--- config.mk ---
export PLATFORM = asap7
export DESIGN_NAME = alu_exec_seq
export DESIGN_NICKNAME = d
export VERILOG_FILES = /design/src/rtl/alu_exec_pkg.sv /design/src/rtl/alu_exec_regfile.sv /design/src/rtl/alu_exec_seq.sv
export SDC_FILE = /design/constraint.sdc
export NUM_CORES = 1
export LEC_CHECK = 0
export ABC_CLOCK_PERIOD_IN_PS = 215
export BUFFER_PORTS_ARGS = -buffer_cell BUFx2_ASAP7_75t_R
export CAP_MARGIN = 30
export CORE_ASPECT_RATIO = 0.5
export CORE_MARGIN = 1
export CORE_UTILIZATION = 50
export CORNER = BC
export CTS_CLUSTER_DIAMETER = 20
export DETAILED_ROUTE_END_ITERATION = 12
export PLACE_DENSITY = 0.74
export SETUP_SLACK_MARGIN = 40.0
export SLEW_MARGIN = 20
export SYNTH_ARGS = -nofsm -noshare
export SYNTH_HDL_FRONTEND = slang
export SYNTH_SLANG_ARGS = --single-unit
--- constraint.sdc ---
# times in ps, capacitances in fF
create_clock -name clk -period 215 [get_ports clk]
set_input_delay 10.75 -clock clk [delete_from_list [all_inputs] [get_ports clk]]
set_output_delay 10.75 -clock clk [all_outputs]
set_load 2 [all_outputs]
--- src/rtl/alu_exec_pkg.sv ---
// Shared definitions for the ALU execution sequencer: opcodes, FSM state type,
// datapath width and the carry-in rule for subtract-style operations.
package alu_exec_pkg;

  localparam int W = 4;

  localparam logic [2:0] OP_ADD = 3'b000;
  localparam logic [2:0] OP_SUB = 3'b001;
  localparam logic [2:0] OP_NOT = 3'b010;
  localparam logic [2:0] OP_AND = 3'b011;
  localparam logic [2:0] OP_OR  = 3'b100;
  localparam logic [2:0] OP_XOR = 3'b101;
  localparam logic [2:0] OP_LT  = 3'b110;
  localparam logic [2:0] OP_EQ  = 3'b111;

  typedef enum logic [1:0] {
    IDLE = 2'b00,
    EXEC = 2'b01,
    WB   = 2'b10
  } state_t;

  // Compare ops are evaluated by the ALU as x + ~y + 1, same as subtract.
  function automatic logic needs_cin(input logic [2:0] op);
    return (op == OP_SUB) || (op == OP_LT) || (op == OP_EQ);
  endfunction

endpackage

--- src/rtl/alu_exec_regfile.sv ---
// Architectural register file: one synchronous write port, two combinational
// operand read ports and one combinational debug read port.
module alu_exec_regfile #(
  parameter int NREG = 4,
  parameter int RAW  = 2,
  parameter int W    = 4
) (
  input  logic           clk,
  input  logic           rst_n,
  input  logic           i_we,
  input  logic [RAW-1:0] i_waddr,
  input  logic [W-1:0]   i_wdata,
  input  logic [RAW-1:0] i_raddr1,
  output logic [W-1:0]   o_rdata1,
  input  logic [RAW-1:0] i_raddr2,
  output logic [W-1:0]   o_rdata2,
  input  logic [RAW-1:0] i_dbg_addr,
  output logic [W-1:0]   o_dbg_data
);

  logic [W-1:0] r_mem [NREG];

  // Storage array, cleared on reset, written by the writeback stage.
  always_ff @(posedge clk or negedge rst_n) begin
    if (!rst_n) begin
      for (int i = 0; i < NREG; i++) begin
        r_mem[i] <= {W{1'b0}};
      end
    end else if (i_we) begin
      r_mem[i_waddr] <= i_wdata;
    end
  end

  assign o_rdata1   = r_mem[i_raddr1];
  assign o_rdata2   = r_mem[i_raddr2];
  assign o_dbg_data = r_mem[i_dbg_addr];

endmodule

--- src/rtl/alu_exec_seq.sv ---
// Execution sequencer in front of the 4-bit combinational ALU (IDLE -> EXEC -> WB).
// Build option ALU_EXEC_SEQ_BYPASS_EN: accept in WB and forward the result being written.
module alu_exec_seq
  import alu_exec_pkg::*;
#(
  parameter int NREG = 4,
  parameter int RAW  = 2,
  parameter int W    = 4
) (
  input  logic           clk,
  input  logic           rst_n,
  input  logic           cmd_valid,
  output logic           cmd_ready,
  input  logic [2:0]     cmd_op,
  input  logic [RAW-1:0] cmd_rd,
  input  logic [RAW-1:0] cmd_rs1,
  input  logic [RAW-1:0] cmd_rs2,
  input  logic           cmd_imm_en,
  input  logic [W-1:0]   cmd_imm,
  output logic [2:0]     alu_op,
  output logic           alu_in_c,
  output logic [W-1:0]   alu_in_x,
  output logic [W-1:0]   alu_in_y,
  input  logic [W-1:0]   alu_out_s,
  input  logic           alu_out_c,
  input  logic           alu_zero,
  input  logic           alu_overflow,
  output logic           res_valid,
  output logic [W-1:0]   res_data,
  output logic           flag_c,
  output logic           flag_z,
  output logic           flag_v,
  input  logic [RAW-1:0] dbg_addr,
  output logic [W-1:0]   dbg_data
);

  if ((W != 4) || (NREG < 2) || (RAW != $clog2(NREG)) || ((1 << RAW) != NREG)) begin : g_bad_cfg
    $error("alu_exec_seq: W must be 4 and NREG a power of two equal to 2**RAW");
  end

  state_t         r_state;
  logic [2:0]     r_op;
  logic           r_cin;
  logic [W-1:0]   r_x;
  logic [W-1:0]   r_y;
  logic [RAW-1:0] r_rd;
  logic [W-1:0]   r_res;
  logic           r_flag_c;
  logic           r_flag_z;
  logic           r_flag_v;
  logic           r_res_valid;

  logic           w_ready;
  logic           w_accept;
  logic           w_we;
  logic           w_fwd1;
  logic           w_fwd2;
  logic [W-1:0]   w_rdata1;
  logic [W-1:0]   w_rdata2;
  logic [W-1:0]   w_x;
  logic [W-1:0]   w_y;

  assign w_we = (r_state == WB);

`ifdef ALU_EXEC_SEQ_BYPASS_EN
  // A command accepted in WB must see the value being written back this cycle.
  assign w_ready = (r_state == IDLE) || (r_state == WB);
  assign w_fwd1  = w_we && (cmd_rs1 == r_rd);
  assign w_fwd2  = w_we && !cmd_imm_en && (cmd_rs2 == r_rd);
`else
  assign w_ready = (r_state == IDLE);
  assign w_fwd1  = 1'b0;
  assign w_fwd2  = 1'b0;
`endif

  assign w_accept = cmd_valid && w_ready;

  alu_exec_regfile #(
    .NREG (NREG),
    .RAW  (RAW),
    .W    (W)
  ) u_regfile (
    .clk        (clk),
    .rst_n      (rst_n),
    .i_we       (w_we),
    .i_waddr    (r_rd),
    .i_wdata    (r_res),
    .i_raddr1   (cmd_rs1),
    .o_rdata1   (w_rdata1),
    .i_raddr2   (cmd_rs2),
    .o_rdata2   (w_rdata2),
    .i_dbg_addr (dbg_addr),
    .o_dbg_data (dbg_data)
  );

  always_comb begin
    w_x = w_rdata1;
    w_y = w_rdata2;
    if (w_fwd1) begin
      w_x = r_res;
    end else begin
      w_x = w_rdata1;
    end
    if (cmd_imm_en) begin
      w_y = cmd_imm;
    end else if (w_fwd2) begin
      w_y = r_res;
    end else begin
      w_y = w_rdata2;
    end
  end

  // Sequencer: operand latches double as the ALU drive, cleared once EXEC ends.
  always_ff @(posedge clk or negedge rst_n) begin
    if (!rst_n) begin
      r_state     <= IDLE;
      r_op        <= 3'b000;
      r_cin       <= 1'b0;
      r_x         <= {W{1'b0}};
      r_y         <= {W{1'b0}};
      r_rd        <= {RAW{1'b0}};
      r_res       <= {W{1'b0}};
      r_flag_c    <= 1'b0;
      r_flag_z    <= 1'b0;
      r_flag_v    <= 1'b0;
      r_res_valid <= 1'b0;
    end else begin
      r_res_valid <= 1'b0;
      case (r_state)
        EXEC: begin
          r_res       <= alu_out_s;
          r_flag_c    <= alu_out_c;
          r_flag_z    <= alu_zero;
          r_flag_v    <= alu_overflow;
          r_res_valid <= 1'b1;
          r_op        <= 3'b000;
          r_cin       <= 1'b0;
          r_x         <= {W{1'b0}};
          r_y         <= {W{1'b0}};
          r_state     <= WB;
        end
        IDLE, WB: begin
          if (w_accept) begin
            r_op    <= cmd_op;
            r_cin   <= needs_cin(cmd_op);
            r_x     <= w_x;
            r_y     <= w_y;
            r_rd    <= cmd_rd;
            r_state <= EXEC;
          end else begin
            r_state <= IDLE;
          end
        end
        default: begin
          r_state <= IDLE;
        end
      endcase
    end
  end

  assign cmd_ready = w_ready;
  assign alu_op    = r_op;
  assign alu_in_c  = r_cin;
  assign alu_in_x  = r_x;
  assign alu_in_y  = r_y;
  assign res_valid = r_res_valid;
  assign res_data  = r_res;
  assign flag_c    = r_flag_c;
  assign flag_z    = r_flag_z;
  assign flag_v    = r_flag_v;

endmodule

* Word-level counts from Yosys, hierarchy flattened
Index checks and enable logic that the tools add are counted.
** Word-level totals
- Output and inout port bits :: 25
- Register bits :: 40
- Latch bits :: 0
- Word-level logic and storage cells :: 63
- ROM bits :: 0
- Memories :: 0
- Bits in writable memories :: 0
** Cells by class
- Eq/ne operators :: 6
- Add/subtract/negate cells :: 0
- Div/mod/pow operators :: 0
- Reduce and logical (&&, ||, !) cells :: 9
- Mux-type cells :: 24
- Magnitude comparators :: 5
- $mul :: 0
- Shift-type cells :: 0
- Bitwise logic cells :: 4
** Operator list (count)
- two-way mux 4 bit :: 10
- binary-select mux 4 bit (select 2 bit) :: 3
- bitwise mux 16 bit :: 1
- one-hot mux 4 bit (2 select lines) :: 2
- greater-or-equal comparator 3 bit, second input constant :: 4
- inverter 2 -> 3 bit :: 4
- demux 4 bit (select 2 bit) :: 1
- equality test 3 bit, second input constant :: 2
- one-hot mux 3 bit (2 select lines) :: 1
- one-hot mux 2 bit (2 select lines) :: 1
- AND reduction 2 bit :: 2
- equality test 3 x 1 -> 1 bit, second input constant :: 1
- less-than comparator 3 x 1 -> 1 bit, second input constant :: 1
- two-way mux 1 bit :: 3
- two-way mux 3 bit :: 1
- equality test 2 x 1 -> 1 bit, second input constant :: 1
- equality test 2 bit, second input constant :: 1
- logical AND 1 bit :: 2
- logical NOT 2 bit :: 1
- logical OR 1 bit :: 2
- != test 2 bit, second input constant :: 1
- one-hot mux 1 bit (2 select lines) :: 1
- nonzero test 2 bit :: 1
- OR reduction 2 bit :: 1

* Longest topological paths before layout
Gate-level depths: netlist of run 1.
- Depth in word-level cells :: 7
- Gate-level depth with buffers :: 6
- Gate-level depth less buffers :: 5

* Modules after synthesis
A second synthesis of run 1 with hierarchy kept.
** Second synthesis, totals
- Cells, all modules :: 249
- Area total of the unflattened synthesis :: 33.097 µm²
** Modules (own cells, without submodules)
- alu_exec_regfile :: cells each 146, times used 1, area an instance 17.715 µm², seq. area each 6.065 µm²
- alu_exec_seq :: cells each 103, times used 1, area an instance 15.382 µm², seq. area each 8.719 µm²

* Worst setup path after synthesis of run 1
Ideal clock, no wire load.
- Path type :: reg-to-reg
- From :: register res_valid (netlist name)
- To :: register u_regfile.r_mem[4] in the netlist's numbering
- Arrival :: 143.4 ps
- Cell stages (with the launch flop) :: 6
- Clock period less this slack :: 158.0 ps
- Setup slack :: 57.0 ps
- Path through :: DFFASRHQNx1 -> BUFx2 -> OR4x1 -> BUFx3 -> NAND2x1 -> OA21x2
** RTL lines
- end signal: indexed assignment :: RTL line alu_exec_regfile.sv:27 : r_mem[i] <= {W{1'b0}};
- end signal: indexed assignment :: RTL line alu_exec_regfile.sv:30 : r_mem[i_waddr] <= i_wdata;
- end: declaration :: RTL line alu_exec_regfile.sv:21 : logic [W-1:0] r_mem [NREG];

* Worst setup path after layout of run 1
- From :: register u_regfile.r_mem[8] in the netlist's numbering
- To :: output dbg_data[0]
** On the way
- Word-level cells in the longest chain between the ends :: 3
** Ends and longest elaborated chain
- binary-select mux 4 bit (select 2 bit) :: RTL line alu_exec_regfile.sv:36 : assign o_dbg_data = r_mem[i_dbg_addr];
- two-way mux 4 bit (not written as such) (2 in a row) :: RTL line alu_exec_regfile.sv:36
- end: declaration :: RTL line alu_exec_seq.sv:34 : output logic [W-1:0] dbg_data
No other way between the ends. The select of a mux whose other input is x is not followed.

==> summary.md, run 1 <==
| Metric | Value |
|---|---|
| Status | completed |
| Max frequency | 5840 MHz |
| Crit path required time | 204 ps |
| Placeable Area | slightly above 60 um2 |
| Root Buffer | BUFx4 |
| Antenna diodes | 0 |
| Routed length per placed instance | around 1.7 um |
| CTS HTree Levels | 2 |
| Post-DRT Antenna Nets | 0 |
| Gpl congestion | about 0.54 |
| Pleak | 0.0190 uW |
| Number of DRC markers in iteration 0 | 62 |
| Post-DP HPWL | a little over 500 um |
| Via density per instance | about 6.5 |
| Clock transition at path regs | roughly 18 ps |
| Sequential area share after synthesis | 46.3% |
| Port bufs | 50 |
| Crit path time final | about 170 ps |
| Placement row count | 20 |
| Placed instance area | approximately 37 um2 |
| Fraction of layout cells with a size suffix above 1 | 39.5% |
| Die Y-Extent | around 7.6 um |
| Synthesized cell area | approximately 32 um2 |
| Clock buffer depth | 2 |
| Die width | 13.3 um |
| Setup CP Type | reg2out |
| Crit path max fanout | 4 |
| Final Cell Area | roughly 40 um2 |
| Seq. cell area | 14.8 um2 |
| #FFs+latches synth | 39 |
| Area growth, synth to finish | 26.1% |
| CP arrival | 160 ps |
| Unrepaired setup endpoints after global routing | false |
| Max cap viols | 0 |
| CTS Sinks | 39 |
| Netlist cell types | 21 |
| Final Max Tran Viols | 0 |
| Remaining DRCs | 0 |
| # nets final | about 380 |
| Hold Crit Class | in2reg |
| CTS tree | built |
| Final setup fails | 0 |
| Final WL | around 680 um |
| Global route overflow | 0 |
| Worst vdd ir | around 17 mV |
| CP Launch Type | flop |
| I/O pin cnt | 51 |
| Total GRT Usage | between 8 and 9% |
| Pwr dens | ~32,000 nW/um2 |
| Worst setup EP type | output port |
| Clock Skews | around 2.5 ps |
| Fin. Hold Viols | 0 |
| Syn avg cell area | 0.132 um2 |
| Area of the multi-input gates | between 10 and 15 um2 |
| Initial core utilization | a little over half |
| Setup TNS | 0 ps |
| Fill cells | between 300 and 400 |
| DRT Pass-1 Iters | 4 |
| Pin count of the biggest net entering global routing | 40 |
| Post-Synthesis Cells | ~240 |
| Vias | between 2,000 and 3,000 |
| Rel. slew slack | a little over half |
| Die area | between 100 and 150 um2 |
| CTS buffer count | 5 |
| First-pass GRT wire length | about 1.1 mm |
| Ys Warns | 1 |
| Period utilization | roughly 80% |
| Vias in the first global route | around 2,300 |
| Clock latency on the worst-skew pair | about 42 ps |
| Worst-margin pin slew | approximately 150 ps |
-- sequential cells by signal, summed over array words and instances (netlist names) --
register	flops
flag_v	1
alu_in_x	4
u_regfile.r_mem	16
flag_z	1
r_rd	2
alu_in_y	4
r_state	1
alu_op	3
alu_in_c	1
res_data	4
res_valid	1
flag_c	1
-- path summary, 6_finish.rpt --
path	startpoint	endpoint	slack, ps	depth (start not counted)
max	u_regfile.r_mem[8]	dbg_data[0]	44	4
min	alu_zero	flag_z	1	4
max reg2reg	r_state[0]	alu_in_c	45	5
min reg2reg	res_data[0]	u_regfile.r_mem[12]	47	2
max in group asynchronous	rst_n	u_regfile.r_mem[3]	171	3
min in group asynchronous	rst_n	alu_in_c	3	3
-- cell type report --
type / instances / share of cell area, %
clock inverter: 1 / 0.181
inverter: 42 / 4.68
timing repair buffer: 80 / 14.8
multi-input combinational: 144 / 34.2
sequential: 39 / 36.8
tap: 40 / 2.90
clock buffer: 7 / 2.28
tie: 39 / 4.24
-- critical path: stages, from the launching register on --
cell and delay [ps]:
DFFASRHQNx1 57, NOR2x1 14, AO21x1 17, AO21x1 14, BUFx2 15
-- cell families after synthesis --
logic type | synth area share [%]
buffers and inverters | 10.6
flip-flops | 46.3
AND/OR/NAND/NOR | 18.2
other | 0.137
AO/OA/AOI/OAI | 24.8
-- report_power, final --
group | total [uW] | switching [uW] | internal [uW] | leakage (uW)
Sequential | 493 | 87.2 | 406 | 0.00453
Combinational | 577 | 273 | 304 | 0.0137
Clock | 203 | 92.6 | 110 | 0.000810
-- cell usage after synthesis (all sizes together) --
cell / n / share of area [%]
DFFASRHQN: 39 / 46
AND3: 7 / 1.9
AO21: 32 / 8.8
AND4: 1 / 0.32
OA21: 26 / 8.3
OA211: 16 / 5.9
OR3: 7 / 1.9
NOR2: 8 / 2.2
BUF: 15 / 4.7
NAND2: 36 / 10
OAI21: 1 / 0.37
AND2: 3 / 0.82
INV: 42 / 5.9
OR4: 3 / 0.96
TIEHI: 1 / 0.14
AO32: 4 / 1.5
-- layer usage --
layer	wire, um	track usage, %	share of wire (%)
M7	0	0	0
M2	269	21.0	40
M4	89	3.30	13
M6	0	0	0
M3	297	15.4	44
M5	22	1.82	3.2
-- stage by stage --
stage	hold slack [ps]	total power (uW)	utilization, %	worst slack [ps]	instances
2_1_floorplan	-6.15	916	-	57.0	279
3_3_place_gp	25.6	1030	61.2	45.2	357
3_5_place_dp	25.9	1040	61.2	40.9	357
4_1_cts	0.176	1270	66.0	42.6	390
5_1_grt	1.02	1310	66.3	40.3	392
6_report	1.20	1270	66.3	43.8	392
-- placed cells by master, fill, tap and decap left out --
cell type     n
OR4x2         3
INVx2         1
NAND2x1      35
OA211x2      16
AND4x1        1
AO21x1       32
OAI21x1       1
BUFx4         5
NAND2x2       1
OR3x1         7
OA21x2       26
INVx1        40
TIEHIx1      39
BUFx2        73
BUFx3         7
BUFx12        1
BUFx8         1
DFFASRHQNx1  39
AO32x1        4
AND2x2        3
AND3x1        7
INVx3         2
NOR2x1        8
-- repair_timing --
item / 4_1_cts / 5_1_grt
setup buffers: 4 / 0
hold endpoints to repair: 56 / 7
endpoints found under the setup margin: 16 / 17
resized for setup: 3 / 1
gates cloned: 0 / 0
hold buffers: 21 / 2
Power figures use the tool's default switching activity.
==> run 2, diff against run 1 <==
--- a/config.mk
+++ b/config.mk
@@ -5,7 +5,7 @@
 export SDC_FILE = /design/constraint.sdc
 export NUM_CORES = 1
 export LEC_CHECK = 0
-export ABC_CLOCK_PERIOD_IN_PS = 215
+export ABC_CLOCK_PERIOD_IN_PS = 160
 export BUFFER_PORTS_ARGS = -buffer_cell BUFx2_ASAP7_75t_R
 export CAP_MARGIN = 30
 export CORE_ASPECT_RATIO = 0.5
==> constraint.sdc (replaced) <==
# times in ps, capacitances in fF
create_clock -name clk -period 160 [get_ports clk]
set_input_delay 8 -clock clk [delete_from_list [all_inputs] [get_ports clk]]
set_output_delay 8 -clock clk [all_outputs]
set_load 2 [all_outputs]
==> summary.md, run 2 (synthesis gave the netlist of run 1 again) <==
| Metric | Value |
|---|---|
| Pleak | 0.0239 uW |
| Clock Skews | approximately 2.5 ps |
| Clock transition at path regs | approximately 19 ps |
| Via density per instance | ~6.5 |
| Post-DRT Antenna Nets | 0 |
| Unrepaired setup endpoints after global routing | true |
| Reg with most FFs | u_regfile.r_mem |
| Final Max Tran Viols | 0 |
| Critical path cell sequence | INVx1 > OA211x2 > AO21x1 > BUFx3 |
| Final setup fails | 4 |
| Number of DRC markers in iteration 0 | 78 |
| Pwr dens | 42,600 nW/um2 |
| Port bufs | 50 |
| Critical Path Max Stage Delay | 43 ps |
| CTS tree | built |
| Max cap viols | 0 |
| Worst-margin pin slew | around 140 ps |
| Placed cell count | 362 |
| Vias | about 2,900 |
| DRT Pass-1 Iters | 4 |
| CP arrival | 156 ps |
| Clock latency on the worst-skew pair | around 42 ps |
| CTS Sinks | 39 |
| Placeable Area | just over 60 um2 |
| Clock buffer depth | 2 |
| Status | complete, but fails checks |
| Final WL | between 700 and 800 um |
| CTS HTree Levels | 2 |
| Placement row count | 20 |
| Setup CP Type | reg2out |
| Failing checks | negative setup slack |
| Total GRT Usage | 9.50% |
| Remaining DRCs | 0 |
| Max frequency | 6110 MHz |
| Post-DP HPWL | 502 um |
| First-pass GRT wire length | about 1.2 mm |
| Final Instance Count excl. Fillers | 442 |
| Routed length per placed instance | between 1.5 and 2 um |
| Initial core utilization | 52.6% |
| Final Util | between 70% and 80% |
| Worst setup slack after layout | -3.69 ps |
| Root Buffer | BUFx4 |
| I/O pin cnt | 51 |
| Vias in the first global route | 2,574 |
| # nets final | 427 |
| Global route overflow | 0 |
| Commonest non-fill, non-tap cell in the layout | BUFx2 |
| Hold Crit Class | in2reg |
| Rel. slew slack | 55.9% |
| CTS buffer count | 5 |
| Antenna diodes | 0 |
| Die area | 102 um2 |
| Die Y-Extent | 7.65 um |
| Commonest non-fill, non-tap cells in the layout | BUFx2 (67), BUFx3 (55), DFFASRHQNx1 (39), TIEHIx1 (39), NAND2x1 (34) |
| Crit path time final | 164 ps |
| Slowest CP cell | DFFASRHQNx1 |
| Fraction of layout cells with a size suffix above 1 | 49.3% |
| CP Launch Type | flop |
| Setup TNS | -7.70 ps |
| Die width | around 13 um |
| Worst setup EP type | output port |
| Pin count of the biggest net entering global routing | 40 |
| Worst-case reg-to-reg path depth | 4 |
| Fin. Hold Viols | 0 |
| Worst vdd ir | around 24 mV |
| Crit path required time | ~150 ps |
| Largest register FFs | 16 |
| Period utilization | 102% |
| Area growth, synth to finish | 42.2% |
| Crit path max fanout | 4 |
| Gpl congestion | between 0.5 and 0.6 |
| Hold path cells | 4 |
-- run 2: per-stage QoR --
step	power, uW	cell area [um2]	worst slack (ps)	hold WS (ps)
detailed placement	1400	37.6	6.29	23.6
global placement	1390	37.6	8.43	22.9
floorplan	1230	33.6	5.30	-8.90
finish	1930	45.4	-3.69	0.920
global route	1990	45.4	-6.27	0.912
CTS	1850	44.0	-0.918	0.0180
-- run 2: final cells by class --
class	instances	area (um2)
clock buffer	7	0.860
clock inverter	1	0.0875
fill	288	15.3
inverter	42	2.00
multi-input combinational	144	14.0
sequential	39	14.8
tap	40	1.17
tie	39	1.71
timing repair buffer	129	10.7
timing repair inverter	1	0.0729
-- run 2: per-layer routing --
metal,global-route usage (%),vias to the layer above,part of all wire (%),wire [um]
M1,-,1070,-,-
M2,23.7,1513,37,293
M3,17.8,251,46,367
M4,3.19,27,14,113
M5,1.95,0,2.8,22
M6,0,0,0,0
M7,0,-,0,0
-- run 2: worst max-delay path, delay by kind of cell (launching register included) --
kind	cells	cell delay, ps
compound gates	2	41
buf+inv	2	29
flops	1	43
-- run 2: power by group --
part           leakage (uW)  total (uW)  switching [uW]  internal [uW]
Combinational        0.0186        1030             450            583
Sequential          0.00453         637            92.8            545
Clock              0.000750         264             129            135
Total                0.0239        1930             672           1260
-- run 2: what timing repair did --
item	in CTS	in global routing
gates cloned	3	0
hold endpoints to repair	61	4
hold buffers	31	2
setup buffers	24	12
pin swaps	14	6
setup endpoints to repair	47	55
gates resized for setup	38	8
-- run 2: worst paths after layout --
check | start | slack [ps] | endpoint
min reg2reg | flag_c | 49 | flag_c
min | cmd_rd[0] | 0.9 | r_rd[0]
max in group asynchronous | rst_n | 102 | u_regfile.r_mem[9]
min in group asynchronous | rst_n | 4 | u_regfile.r_mem[2]
max | u_regfile.r_mem[12] | -4 | dbg_data[0]
max reg2reg | r_state[0] | 5 | u_regfile.r_mem[2]
==> run 3, diff against run 2 <==
--- a/config.mk
+++ b/config.mk
@@ -5,6 +5,7 @@
 export SDC_FILE = /design/constraint.sdc
 export NUM_CORES = 1
 export LEC_CHECK = 0
+export ABC_AREA = 1
 export ABC_CLOCK_PERIOD_IN_PS = 160
 export BUFFER_PORTS_ARGS = -buffer_cell BUFx2_ASAP7_75t_R
 export CAP_MARGIN = 30
@@ -14,7 +15,7 @@
 export CORNER = BC
 export CTS_CLUSTER_DIAMETER = 20
 export DETAILED_ROUTE_END_ITERATION = 12
-export PLACE_DENSITY = 0.74
+export PLACE_DENSITY = 0.73
 export SETUP_SLACK_MARGIN = 40.0
 export SLEW_MARGIN = 20
 export SYNTH_ARGS = -nofsm -noshare
==> summary.md, run 3 <==
| Metric | Value |
|---|---|
| Largest register FFs | 16 |
| Compound-Gate Fraction of Synth Area | 27.2% |
| Synth async-reset ratio | 100% |
| CP Launch Type | flop |
| Sequential area share after synthesis | 43.9% |
| Die area | around 110 um2 |
| Pleak | around 0.028 uW |
| Final Hold Slack | slightly above 0.8 ps |
| DRT Pass-1 Iters | 4 |
| Max frequency | about 6400 MHz |
| Antenna diodes | 0 |
| Largest area contributor in the netlist | DFFASRHQNx1 |
| Die Y-Extent | between 7 and 8 um |
| Status | completed |
| Post-synth top area share | roughly 44% |
| Post-synthesis simple-gate area fraction | about 18% |
| Clock latency on the worst-skew pair | approximately 43 ps |
| Synthesized-area fraction occupied by adder cells | 0% |
| Synth area leaders | DFFASRHQNx1 (44%), NAND2x1 (12%), OAI21x1 (11%) |
| Fill cells | between 200 and 300 |
| Vias in the first global route | 2,725 |
| Worst setup EP type | output port |
| Critical path cell sequence | AO21x1 > AO21x1 > NAND2x1 > BUFx3 |
| Via density per instance | about 5.7 |
| CTS Sinks | 39 |
| CTS tree | built |
| Commonest non-fill, non-tap cell in the layout | BUFx2 |
| Placed instance area | 39.6 um2 |
| Clock buffer depth | 2 |
| Tot Pwr | 1750 uW |
| CTS HTree Levels | 2 |
| Clock transition at path regs | 19 ps |
| # nets final | roughly 470 |
| Remaining DRCs | 0 |
| Syn avg cell area | 0.132 um2 |
| Fraction of layout cells with a size suffix above 1 | between 40% and 50% |
| Initial core utilization | slightly above 50% |
| Cell with the most instances after synthesis | NAND2x1 |
| Global route overflow | 0 |
| I/O pin cnt | 51 |
| Largest family of logic cells by synthesized area | compound AO/OA/AOI/OAI gates |
| Area growth, synth to finish | 53.1% |
| Most used cell, CP | AO21x1 |
| Rel. slew slack | about three fifths |
| Area of the multi-input gates | ~17 um2 |
| Post-DRT Antenna Nets | 0 |
| Setup CP Type | reg2out |
| Critical Path Max Stage Delay | 47 ps |
| Netlist cell types | 19 |
| Post-synthesis xor/xnor area fraction | 0% |
| Worst-margin pin slew | between 100 and 150 ps |
| Sequential share of power | between 30% and 40% |
| Synthesized cell area | 33.7 um2 |
| Final Max Tran Viols | 0 |
| Worst vdd ir | between 10 and 15 mV |
| Crit path required time | approximately 150 ps |
| CTS buffer count | 5 |
| Worst setup slack after layout | ~3.4 ps |
| Crit path time final | ~160 ps |
| Total GRT Usage | approximately 9% |
| Unrepaired setup endpoints after global routing | true |
| Commonest cells in the netlist | NAND2x1 (45), INVx1 (41), DFFASRHQNx1 (39) |
| Routed length per placed instance | 1.62 um |
| Ys Warns | 1 |
| Die width | around 14 um |
| Root Buffer | BUFx4 |
| Setup WS pre-CTS | between 9 and 10 ps |
| Int Pwr | 1060 uW |
| Clock network fraction of total power | between 10 and 15% |
| Hold Crit Class | in2reg |
| Seq. cell area | between 10 and 15 um2 |
| Crit path max fanout | 2 |
| Placeable Area | 65.5 um2 |
| Clock Skews | 2.56 ps |
| Reg with most FFs | u_regfile.r_mem |
| Post-synth top flop | DFFASRHQNx1 |
| Number of DRC markers in iteration 0 | 36 |
| Fin. Hold Viols | 0 |
| Max cap viols | 0 |
| Period utilization | roughly 98% |
| Combinational share of power | 51.7% |
| Pwr dens | between 30,000 and 40,000 nW/um2 |
| Port bufs | 50 |
| Placement row count | 21 |
| P_sw | around 680 uW |
| Pin count of the biggest net entering global routing | 40 |
| Final WL | ~790 um |
| Slowest CP cell | DFFASRHQNx1 |
| Commonest non-fill, non-tap cells in the layout | BUFx2 (79), BUFx3 (59), DFFASRHQNx1 (39), TIEHIx1 (39), NAND2x1 (37) |
| Final setup fails | 0 |
| Gpl congestion | 0.575 |
| CP arrival | 149 ps |
| Post-DP HPWL | 514 um |
| Final Cell Area | around 52 um2 |
| #FFs+latches synth | 39 |
| Setup TNS | 0 ps |
| Post-Synthesis Cells | about 260 |
| Vias | roughly 2,800 |
| Sw Share | 39.1% |
| First-pass GRT wire length | 1.22 mm |
## run 3: changes by cell type after synthesis, sizes merged, moves of 7 or more
cell	before	now
NOR2	8	15
NAND2	36	45
OR3	7	0
OAI21	1	33
OA21	26	0
OA211	16	0
AOI21	0	16
## run 3: kinds of logic (layout without fill, tap and decap cells)
| group | after synthesis | count (layout) |
|---|---|---|
| flops | 39 | 39 |
| compound gates | 87 | 87 |
| buf+inv | 60 | 212 |
| simple gates | 68 | 69 |
| other cells | 1 | 39 |
## run 3: critical path, delay by kind of cell (launching register included)
family          cells  cell delay (ps)
flops               1               47
simple gates        1                8
compound gates      2               36
buf+inv             1               14
## run 3: layout make-up
| cell class | instances | share of cell area, % |
|---|---|---|
| Inverter | 47 | 4.35 |
| Clock inverter | 1 | 0.170 |
| Tie cell | 39 | 3.31 |
| Sequential cell | 39 | 28.7 |
| Tap cell | 42 | 2.37 |
| Multi-Input combinational cell | 156 | 32.4 |
| Timing Repair Buffer | 157 | 27.1 |
| Clock buffer | 7 | 1.58 |
## run 3: timing repair
action / in CTS / in global routing
endpoints found under the hold margin: 60 / 7
pin swaps: 19 / 16
setup endpoints to repair: 50 / 62
hold buffers: 48 / 1
setup buffers: 30 / 17
gates cloned: 2 / 0
resized for setup: 48 / 31
## run 3: routing by layer
| layer | track usage, % | share of wire [%] | wire [um] |
|---|---|---|---|
| M3 | 19.4 | 50 | 393 |
| M2 | 18.8 | 35 | 275 |
| M6 | 0 | 0 | 0 |
| M4 | 4.32 | 12 | 98 |
| M5 | 2.27 | 2.8 | 22 |
| M7 | 0 | 0 | 0 |
## run 3: through the flow
step                      cells  utilization, %
after floorplan             293               -
after global placement      382            60.5
after detailed placement    382            60.5
after CTS                   470            74.8
after global routing        488            78.7
final                       488            78.7
## run 3: power by group through the flow
| stage | clock (uW) | combinational (uW) | sequential, uW |
|---|---|---|---|
| after detailed placement | 0 | 582 | 621 |
| after global routing | 272 | 941 | 591 |
| final | 261 | 904 | 585 |
| after floorplan | 0 | 462 | 602 |
| after CTS | 261 | 828 | 582 |
| after global placement | 0 | 576 | 617 |
## run 3: final timing paths
check,slack (ps),start,depth (start not counted),to
setup / recovery,3,u_regfile.r_mem[15],4,dbg_data[3]
max in group asynchronous,122,rst_n,3,res_valid
setup reg to reg,7,r_state[0],5,alu_in_c
min in group asynchronous,9,rst_n,3,alu_in_c
hold reg to reg,41,u_regfile.r_mem[7],1,u_regfile.r_mem[7]
hold / removal,0.8,alu_out_s[2],4,res_data[2]
